$ cat config.mk
export PLATFORM = asap7
export DESIGN_NAME = sprite_anim_seq
export DESIGN_NICKNAME = d
export VERILOG_FILES = /design/src/rtl/sprite_anim_seq.sv
export SDC_FILE = /design/constraint.sdc
export NUM_CORES = 1
export LEC_CHECK = 0
export ABC_AREA = 1
export BUFFER_PORTS_ARGS = -buffer_cell BUFx2_ASAP7_75t_R
export CAP_MARGIN = 20
export CORE_UTILIZATION = 43
export CORNER = WC
export DETAILED_ROUTE_END_ITERATION = 16
export GPL_TIMING_DRIVEN = 0
export PLACE_DENSITY = 0.67
export SLEW_MARGIN = 20
export SYNTH_ARGS = -nofsm -noshare
export SYNTH_HDL_FRONTEND = slang
export SYNTH_SLANG_ARGS = --single-unit
$ cat constraint.sdc
# times in ps, capacitances in fF
create_clock -name clk -period 556 [get_ports clk]
set_input_delay 55.6 -clock clk [delete_from_list [all_inputs] [get_ports clk]]
set_output_delay 55.6 -clock clk [all_outputs]
set_load 0.5 [all_outputs]
$ cat src/rtl/sprite_anim_seq.sv
// sprite_anim_seq: sprite-animation frame sequencer with ROM address/pixel pipeline.
//   - Frame index advances on an internal tick (prescaler + dwell), in loop,
//     ping-pong, one-shot or freeze mode, and is applied only on vsync_pulse_i.
//   - Pixel path: rom_addr_o = frame_idx*FRAME_SIZE + pix_addr_i (registered),
//     pix_out_o/pix_valid_o return ROM_LAT+2 cycles after pix_req_i.
// Ports:
//   clk, rst_n                clock, asynchronous active-low reset
//   en_i, restart_i           time-base enable, synchronous rewind
//   mode_i, frame_hold_i      animation mode, extra ticks per frame
//   vsync_pulse_i             display frame boundary strobe
//   pix_req_i, pix_addr_i     pixel request and in-frame address
//   rom_addr_o, rom_data_i    sprite ROM interface
//   pix_out_o, pix_valid_o    pixel colour and strobe to the mixer
//   frame_idx_o, frame_adv_o  displayed frame, one-cycle change pulse
//   done_o                    one-shot finished (sticky until restart)
module sprite_anim_seq #(
   parameter int PIX_AW     = 12,
   parameter int DATA_W     = 12,
   parameter int NUM_FRAMES = 4,
   parameter int FRAME_SIZE = 4096,
   parameter int TICK_DIV   = 6000000,
   parameter int HOLD_W     = 4,
   parameter int ROM_LAT    = 1,
   parameter logic [DATA_W-1:0] TRANSP = 12'h000,
   localparam int FI_W   = (NUM_FRAMES > 1) ? $clog2(NUM_FRAMES) : 1,
   localparam int ROM_AW = PIX_AW + FI_W
) (
   input  logic              clk,
   input  logic              rst_n,
   input  logic              en_i,
   input  logic              restart_i,
   input  logic [1:0]        mode_i,
   input  logic [HOLD_W-1:0] frame_hold_i,
   input  logic              vsync_pulse_i,
   input  logic              pix_req_i,
   input  logic [PIX_AW-1:0] pix_addr_i,
   output logic [ROM_AW-1:0] rom_addr_o,
   input  logic [DATA_W-1:0] rom_data_i,
   output logic [DATA_W-1:0] pix_out_o,
   output logic              pix_valid_o,
   output logic [FI_W-1:0]   frame_idx_o,
   output logic              frame_adv_o,
   output logic              done_o
);

   localparam int PR_W = (TICK_DIV > 1) ? $clog2(TICK_DIV) : 1;
   localparam logic [PR_W-1:0]   PR_MAX = PR_W'(TICK_DIV - 1);
   localparam logic [FI_W-1:0]   LAST   = FI_W'(NUM_FRAMES - 1);
   localparam logic [ROM_AW-1:0] FS_RA  = ROM_AW'(FRAME_SIZE);
   localparam logic [PIX_AW:0]   FS_PA  = (PIX_AW + 1)'(FRAME_SIZE);

   localparam logic [1:0] MODE_LOOP = 2'd0;
   localparam logic [1:0] MODE_PP   = 2'd1;
   localparam logic [1:0] MODE_ONE  = 2'd2;
   localparam logic [1:0] MODE_FRZ  = 2'd3;
   localparam logic       DIR_UP    = 1'b0;
   localparam logic       DIR_DOWN  = 1'b1;

   logic [PR_W-1:0]   presc_q, presc_d;
   logic [HOLD_W-1:0] dwell_q, dwell_d;
   logic              pending_q, pending_d;
   logic              dir_q, dir_d;
   logic [FI_W-1:0]   idx_q, idx_d;
   logic              done_q, done_d;
   logic              adv_q, adv_d;
   logic              tick_s, set_pend_s, adv_s;
   logic [FI_W-1:0]   idx_nxt_s;
   logic              dir_nxt_s, done_nxt_s;

   logic [ROM_AW-1:0] rom_addr_q, rom_addr_d;
   logic [ROM_LAT:0]  req_q;
   logic [ROM_LAT:0]  oor_q;
   logic              oor_s;
   logic [DATA_W-1:0] pix_out_q;
   logic              pix_valid_q;

   // Time base, dwell counter, pending flag and next-frame selection.
   always_comb begin
      tick_s     = en_i && (presc_q == PR_MAX);
      // ">=" also catches frame_hold being lowered below the running dwell.
      set_pend_s = tick_s && (dwell_q >= frame_hold_i);
      adv_s      = vsync_pulse_i && (pending_q || set_pend_s) && (mode_i != MODE_FRZ)
                   && !done_q && !restart_i;

      idx_nxt_s  = idx_q;
      dir_nxt_s  = dir_q;
      done_nxt_s = done_q;
      case (mode_i)
         MODE_LOOP: begin
            idx_nxt_s = (idx_q == LAST) ? '0 : idx_q + FI_W'(1);
         end
         MODE_PP: begin
            if (LAST == '0) begin
               idx_nxt_s = '0;
            end else if (((dir_q == DIR_UP) && (idx_q != LAST)) || (idx_q == '0)) begin
               idx_nxt_s = idx_q + FI_W'(1);
               dir_nxt_s = DIR_UP;
            end else begin
               idx_nxt_s = idx_q - FI_W'(1);
               dir_nxt_s = DIR_DOWN;
            end
         end
         MODE_ONE: begin
            // Saturate at the last frame, which is also where done is raised.
            if (idx_q == LAST) begin
               idx_nxt_s  = idx_q;
               done_nxt_s = 1'b1;
            end else begin
               idx_nxt_s  = idx_q + FI_W'(1);
               done_nxt_s = ((idx_q + FI_W'(1)) == LAST);
            end
         end
         default: begin
            idx_nxt_s = idx_q;
         end
      endcase

      if (restart_i) begin
         presc_d   = '0;
         dwell_d   = '0;
         pending_d = 1'b0;
         idx_d     = '0;
         dir_d     = DIR_UP;
         done_d    = 1'b0;
         adv_d     = 1'b0;
      end else begin
         if (!en_i) begin
            presc_d = presc_q;
         end else if (tick_s) begin
            presc_d = '0;
         end else begin
            presc_d = presc_q + PR_W'(1);
         end
         if (!tick_s) begin
            dwell_d = dwell_q;
         end else if (set_pend_s) begin
            dwell_d = '0;
         end else begin
            dwell_d = dwell_q + HOLD_W'(1);
         end
         pending_d = (pending_q || set_pend_s) && !adv_s;
         if (adv_s) begin
            idx_d  = idx_nxt_s;
            dir_d  = dir_nxt_s;
            done_d = done_nxt_s;
         end else begin
            idx_d  = idx_q;
            dir_d  = dir_q;
            done_d = done_q;
         end
         adv_d = adv_s && (idx_nxt_s != idx_q);
      end
   end

   // Animation control state registers.
   always_ff @(posedge clk or negedge rst_n) begin
      if (!rst_n) begin
         presc_q   <= '0;
         dwell_q   <= '0;
         pending_q <= 1'b0;
         dir_q     <= DIR_UP;
         idx_q     <= '0;
         done_q    <= 1'b0;
         adv_q     <= 1'b0;
      end else begin
         presc_q   <= presc_d;
         dwell_q   <= dwell_d;
         pending_q <= pending_d;
         dir_q     <= dir_d;
         idx_q     <= idx_d;
         done_q    <= done_d;
         adv_q     <= adv_d;
      end
   end

   // ROM address and range flag; frame index is the one held this cycle.
   always_comb begin
      rom_addr_d = ROM_AW'(idx_q) * FS_RA + ROM_AW'(pix_addr_i);
      oor_s      = ({1'b0, pix_addr_i} >= FS_PA);
   end

   // Pixel pipeline: req/oor travel alongside the ROM read, output on last stage.
   always_ff @(posedge clk or negedge rst_n) begin
      if (!rst_n) begin
         rom_addr_q  <= '0;
         req_q       <= '0;
         oor_q       <= '0;
         pix_out_q   <= '0;
         pix_valid_q <= 1'b0;
      end else begin
         rom_addr_q <= rom_addr_d;
         req_q      <= {req_q[ROM_LAT-1:0], pix_req_i};
         oor_q      <= {oor_q[ROM_LAT-1:0], oor_s};
         if (req_q[ROM_LAT]) begin
            pix_out_q   <= oor_q[ROM_LAT] ? TRANSP : rom_data_i;
            pix_valid_q <= 1'b1;
         end else begin
            pix_out_q   <= pix_out_q;
            pix_valid_q <= 1'b0;
         end
      end
   end

   assign rom_addr_o  = rom_addr_q;
   assign pix_out_o   = pix_out_q;
   assign pix_valid_o = pix_valid_q;
   assign frame_idx_o = idx_q;
   assign frame_adv_o = adv_q;
   assign done_o      = done_q;

endmodule

==> results of run 1 <==
critical path: cells and delay by family (launching register included):
kind | cells | cell delay [ps]
buffers and inverters | 3 | 69
and+or+nand+nor | 6 | 193
AOI/OAI and AO/OA | 1 | 46
DFF | 1 | 118
kinds of logic after synthesis:
| logic type | Yosys count | share of synthesized area [%] |
|---|---|---|
| AO/OA/AOI/OAI | 62 | 14.0 |
| XOR/XNOR | 5 | 1.64 |
| adder cells (fa/ha/maj) | 1 | 0.268 |
| buffers and inverters | 86 | 8.89 |
| flip-flops | 62 | 47.9 |
| other | 1 | 0.0892 |
| AND/OR/NAND/NOR | 129 | 27.2 |
final cells by class:
class                      instances  area share (%)
sequential                        62            36.5
multi-input combinational        197            32.8
timing repair buffer             108            13.1
inverter                          76            5.37
tie                               62            4.22
tap                               78            3.54
clock buffer                      14            2.92
buffer                            10            1.41
clock inverter                     1           0.136
registers in the layout, summed over array words and instances, names as in the netlist:
register     cells
pending_q        1
rom_addr_o      14
presc_q         23
dir_q            1
done_o           1
pix_out_o       12
frame_idx_o      2
frame_adv_o      1
pix_valid_o      1
req_q            2
dwell_q          4
cells in the final DEF, fill, tap and decap left out, types with 2 or more instances in the layout:
cell,count
AND4x1,4
NOR2x1,35
NAND2x1,29
BUFx4,10
OR2x2,2
OAI21x1,12
AND2x2,11
BUFx8,2
NAND2x2,4
OAI22x1,2
OR2x4,2
AOI21x1,9
BUFx6f,2
BUFx16f,2
OA21x2,7
BUFx2,111
OA211x2,6
NOR3x1,3
XNOR2x2,2
BUFx10,3
INVx1,71
NOR2x2,9
DFFASRHQNx1,62
AND3x1,17
NAND3x2,2
NAND3x1,4
OR3x1,2
BUFx3,2
TIEHIx1,62
INVx2,3
AOI211x1,3
XOR2x2,3
AO21x1,21
power by group through the flow:
stage	clock, mW	combinational [mW]	sequential (mW)
floorplan	0	0.0160	0.0780
global route	0.0920	0.0346	0.0766
global placement	0	0.0271	0.0782
CTS	0.0881	0.0324	0.0765
finish	0.0863	0.0322	0.0764
detailed placement	0	0.0287	0.0782
per-stage QoR:
step | instance area, um2 | power [mW] | setup slack [ps]
finish | 64.3 | 0.195 | 97.4
global route | 64.3 | 0.203 | 85.2
CTS | 64.3 | 0.197 | 95.2
detailed placement | 59.4 | 0.107 | 108
global placement | 58.8 | 0.105 | 110
floorplan | 51.7 | 0.0940 | 134
metal layers:
| layer | track usage (%) | share of wire (%) | vias to the layer above |
|---|---|---|---|
| M4 | 1.87 | 7.1 | 39 |
| M1 | - | - | 1370 |
| M3 | 13.7 | 48 | 156 |
| M2 | 16.0 | 41 | 1875 |
| M5 | 2.76 | 3.9 | 0 |
| M6 | 0 | 0 | 0 |
| M7 | 0 | 0 | - |
worst paths after layout:
check	startpoint	end	slack, ps	cells past startpoint
max	presc_q[0]	presc_q[11]	97	10
min	mode_i[0]	done_o	15	3
max reg2reg	presc_q[0]	presc_q[11]	97	10
min reg2reg	req_q[0]	req_q[1]	68	1
max in group asynchronous	rst_n	presc_q[1]	460	4
min in group asynchronous	rst_n	presc_q[12]	16	3
==> out/metrics.cfg, run 1 <==
[synth]
synth_seq_area_share_pct = 47.9
avgSynthCellArea_um2 = 0.142
yosys_register_bits = 62
netlist.area_leader.share_pct = 47.9
yosysTopAreaCell = DFFASRHQNx1
synthDistinctLibCells = 39
synth_most_common_cell = INVx1
synth_ff_type = DFFASRHQNx1
yosys-top-cells-count = 71 x INVx1, 62 x DFFASRHQNx1, 35 x NOR2x1
async_flop_share_pct = 100
syn_inst = 346
ys_top_cells_by_area = DFFASRHQNx1 48%, INVx1 6.3%, NOR2x1 6.2%
synth-warning-count = 1
syn_area_um2 = 49.0

[route]
drtIter0Drc = 53
antenna_left = 0
wl_m2_um = 351
wl_per_cell_um = 1.42
drc = 0
vias = 3440
dr_wl_m4_um = 61
drtPass1Iterations = 3
wl_um = 864
m3WireLength_um = 417
via_per_inst = 5.66

[clock_network]
clkTransAtPathRegs_ps = 31
clock-sinks = 62
numCtsBuffers = 9
clk_latency_ps = 88
tritoncts = built
clockBufferDepth = 2
post-cts-setup-buffer-count = 0
clock-root-buffer = BUFx4
htree_levels = 3
hold_buffers = 40
cts_resized = 0

[cells_and_area]
multi_input_area_um2 = 21.1
area_growth_pct = 31.2
nets = 562
instances_no_fill = 608
diodes = 0
regArea_um2 = 23.5
drive_gt1_share_pct = 35.8
fill_cells = 609
final_util_pct = 57.4

[sta]
max_freq_mhz = 2180
finalCritPeriodShare_pct = 82.5
finalSetupTns_ps = 0
relSlewSlack_pct = 66.5
hold_violations = 0
slew_violations = 0
fin_hold_ws_ps = 14.6
worst_pin_slew_ps = 107
rsz0062_at_grt = no
finClkSkew_ps = 5.70
setup_viol = 0
period_needed_ps = 459

[global_routing]
grt_overflow = 0
grt_usage_pct = 6.96
grt_pass1_wl_mm = 1.48
grt_pass1_vias = 3307
grt_max_degree = 31

[power_and_ir_drop]
switching_share_pct = 28.0
power.density_nw_per_um2 = 3030
leakagePower_nw = 631
power.share.clock_pct = 44.3
p_switching_uw = 54.6
p_comb_share_pct = 16.5
seq_power_share_pct = 39.2
vdd_drop_max_mv = 1.89
intPower_uw = 140

[worst_setup_path]
end_kind = flop
cp-start-kind = flop
cp.arrival_ps = 518
cp_max_fo = 5
crit_slowest_cell = DFFASRHQNx1
path_cells = NOR2x2, INVx2, NOR2x2, NAND2x2, NOR2x1, NAND2x2, INVx1, NAND2x1, OA211x2, BUFx6f
crit_path_max_incr_delay_ps = 118
worstPathRequired_ps = 615
crit_type = reg -> reg

[floorplanning]
io-pin-count = 67
die_h_um = 12.7
dieWidth_um = 12.7
start_util_pct = 43.8
row_count = 39
dieArea_um2 = 161
core_area_um2 = 112

[placement]
gp_congestion = 0.515
dp_cells = 553
place_hpwl_um = 634
io_buffers = 66

[run]
drv_cap = 0

[worst_hold_path]
min_path_type = in -> reg

[status]
status = finished, final reports clean

Power figures use the tool's default switching activity.
==> run 2, diff against run 1 <==
--- a/config.mk
+++ b/config.mk
@@ -5,14 +5,14 @@
 export SDC_FILE = /design/constraint.sdc
 export NUM_CORES = 1
 export LEC_CHECK = 0
-export ABC_AREA = 1
+export ABC_AREA = 0
 export BUFFER_PORTS_ARGS = -buffer_cell BUFx2_ASAP7_75t_R
 export CAP_MARGIN = 20
 export CORE_UTILIZATION = 43
 export CORNER = WC
 export DETAILED_ROUTE_END_ITERATION = 16
 export GPL_TIMING_DRIVEN = 0
-export PLACE_DENSITY = 0.67
+export PLACE_DENSITY = 0.68
 export SLEW_MARGIN = 20
 export SYNTH_ARGS = -nofsm -noshare
 export SYNTH_HDL_FRONTEND = slang
==> constraint.sdc (replaced) <==
# times in ps, capacitances in fF
create_clock -name clk -period 460 [get_ports clk]
set_input_delay 46 -clock clk [delete_from_list [all_inputs] [get_ports clk]]
set_output_delay 46 -clock clk [all_outputs]
set_load 0.5 [all_outputs]
==> out/metrics.cfg, run 2 <==
[status]
status = finished, violations left
violations = setup timing

[sta]
relSlewSlack_pct = 37.8  ; -29 points
max_freq_mhz = 1910  ; -13%
finClkSkew_ps = 10.3  ; +4.61 ps
slew_violations = 0  ; unchanged
period_needed_ps = 525  ; +66.1 ps
finalCritPeriodShare_pct = 114  ; +32 points
hold_violations = 0  ; unchanged
setup_viol = 18  ; +18
rsz0062_at_grt = yes
setup_ws_ps = -64.7  ; -162 ps
worst_pin_slew_ps = 199  ; +91.9 ps

[placement]
gp_congestion = 0.511  ; -0.62%
io_buffers = 65  ; -1.5%
place_hpwl_um = 492  ; -22%
dpl_cell_area_um2 = 50.4  ; -15%

[global_routing]
busiest_layer = M2
grt_pass1_vias = 2987  ; -9.7%
use_m4_pct = 2.50  ; +0.63 points
m2_usage_pct = 15.0  ; -1.0 points
grt_overflow = 0  ; unchanged
grt_max_degree = 34  ; +9.7%
grt_pass1_wl_mm = 1.27  ; -14%
grt_usage_pct = 7.06  ; +0.094 points
m3_usage_pct = 14.7  ; +1.0 points

[synth]
synth_seq_area_share_pct = 58.0  ; +10 points
synth_ff_type = DFFASRHQNx1
syn_inst = 253  ; -27%
async_flop_share_pct = 100  ; unchanged
netlist.area_leader.share_pct = 58.0  ; +10 points
synth_comb_area_leader = simple AND/OR/NAND/NOR gates
synth_most_common_cell = DFFASRHQNx1
yosys_register_bits = 62  ; unchanged
avgSynthCellArea_um2 = 0.160  ; +13%
ys_top_cells_by_area = DFFASRHQNx1 58%, AND2x2 5.0%, INVx1 4.5%
synthDistinctLibCells = 29  ; -26%
synth-warning-count = 1  ; unchanged
synth_xor_area_share_pct = 4.39  ; +2.8 points
syn_area_um2 = 40.5  ; -17%
yosys-top-cells-count = 62 x DFFASRHQNx1, 42 x INVx1, 23 x AND2x2
synth-simple-area-share_pct = 21.1  ; -6.1 points
synth_compound_area_share_pct = 10.2  ; -3.8 points
synth_adder_area_share_pct = 0.324  ; +0.056 points
yosysTopAreaCell = DFFASRHQNx1

[clock_network]
tritoncts = built
htree_levels = 3  ; unchanged
clock-sinks = 62  ; unchanged
clockBufferDepth = 2  ; unchanged
clock-root-buffer = BUFx2
clk_latency_ps = 97  ; +9 ps
numCtsBuffers = 9  ; unchanged
clkTransAtPathRegs_ps = 57  ; +25 ps

[worst_setup_path]
cp.arrival_ps = 592  ; +74 ps
worstPathRequired_ps = 527  ; -88 ps
crit_slowest_cell = DFFASRHQNx1
cp_max_fo = 4  ; -1
crit_type = reg -> reg
path_cells = OR4x1, OR5x1, OR5x1, OR4x1, XOR2x2, AND2x4
crit_path_max_incr_delay_ps = 107  ; -11 ps
end_kind = flop
cp-start-kind = flop

[cells_and_area]
final_common_cell = BUFx2
final_util_pct = 64.6  ; +7.2 points
drive_gt1_share_pct = 47.5  ; +12 points
regMostFlops = presc_q
area_growth_pct = 45.6
nets = 519  ; -7.7%
mostFrequentLayoutCells = 167 x BUFx2, 62 x DFFASRHQNx1, 62 x TIEHIx1
largest_reg_flops = 23  ; unchanged
diodes = 0  ; unchanged
design_area_um2 = 59.0  ; -8.2%

[run]
drv_cap = 0  ; unchanged

[route]
wl_per_cell_um = 1.37  ; -3.8%
vias = 3073  ; -11%
via_per_inst = 5.51  ; -2.7%
wl_um = 763  ; -12%
drtPass1Iterations = 3  ; unchanged
drtIter0Drc = 72  ; +36%
drc = 0  ; unchanged
antenna_left = 0  ; unchanged

[worst_hold_path]
min_path_type = in -> reg

[floorplanning]
start_util_pct = 44.4  ; +0.63 points
core_area_um2 = 91.3  ; -18%
dieWidth_um = 11.7  ; -7.6%
die_h_um = 11.7  ; -7.6%
row_count = 35  ; -10%
dieArea_um2 = 137  ; -15%
io-pin-count = 67  ; unchanged

[power_and_ir_drop]
vdd_drop_max_mv = 1.43  ; -24%
fin_total_pwr_uw = 197  ; +1.1%
leakagePower_nw = 597  ; -5.4%
power.density_nw_per_um2 = 3340  ; +10%

-- run 2: repair_timing --
action / in CTS / in global routing
pin swaps: 8 / 16
hold buffers: 69 / 0
endpoints found under the hold margin: 59 / 0
gates resized for setup: 7 / 4
endpoints found under the setup margin: 19 / 22
setup buffers: 18 / 7
-- run 2: per-layer routing --
metal / share of wire, % / wire (um) / vias up
M7: 0 / 0 / -
M6: 0 / 0 / 0
M5: 3.1 / 24 / 0
M4: 8.7 / 66 / 31
M3: 49 / 377 / 170
M2: 39 / 294 / 1646
M1: - / - / 1226
-- run 2: where the power goes --
group          total [mW]  internal [mW]  switching, mW
clock              0.0761         0.0236         0.0525
sequential         0.0865         0.0851        0.00130
combinational      0.0345         0.0180         0.0160
total               0.197          0.127         0.0699
-- run 2: cell type report --
cell class,count,area (um2)
fill,428,32.3
sequential,62,23.5
multi-input combinational,141,14.9
timing repair buffer,159,12.1
tie,62,2.71
tap,70,2.04
inverter,42,1.84
clock inverter,7,0.919
clock buffer,9,0.656
buffer,6,0.437
-- run 2: kinds of logic (layout without fill, tap and decap cells) --
group,after synthesis,after routing
AND/OR/NAND/NOR,93,93
AO/OA/AOI/OAI,36,36
XOR/XNOR,11,11
adder cells (fa/ha/maj),1,1
flip-flops,62,62
other,1,62
buffers and inverters,49,223
-- run 2: worst max-delay path, delay by kind of cell, from the launching register on --
| kind | cells | cell delay, ps |
|---|---|---|
| xor gates and xnor gates | 1 | 54 |
| DFF | 1 | 107 |
| and+or+nand+nor | 5 | 334 |
-- run 2: metrics by stage --
stage          setup TNS (ps)  setup slack (ps)  hold WS (ps)  cells
5_1_grt                  -902             -78.0          1.53    558
2_1_floorplan            -499              -109          17.8    314
3_5_place_dp             -827              -124          52.9    450
3_3_place_gp             -840              -125          52.8    449
6_report                 -669             -64.7          3.18    558
4_1_cts                 -1015             -75.2          2.70    553
-- run 2: final timing paths --
path | startpoint | slack [ps] | cells past startpoint | end
max | presc_q[0] | -65 | 6 | presc_q[20]
min | restart_i | 3 | 3 | presc_q[7]
max reg2reg | presc_q[0] | -65 | 6 | presc_q[20]
min reg2reg | req_q[0] | 67 | 1 | req_q[1]
max in group asynchronous | rst_n | 340 | 4 | dwell_q[3]
min in group asynchronous | rst_n | 16 | 4 | rom_addr_o[2]
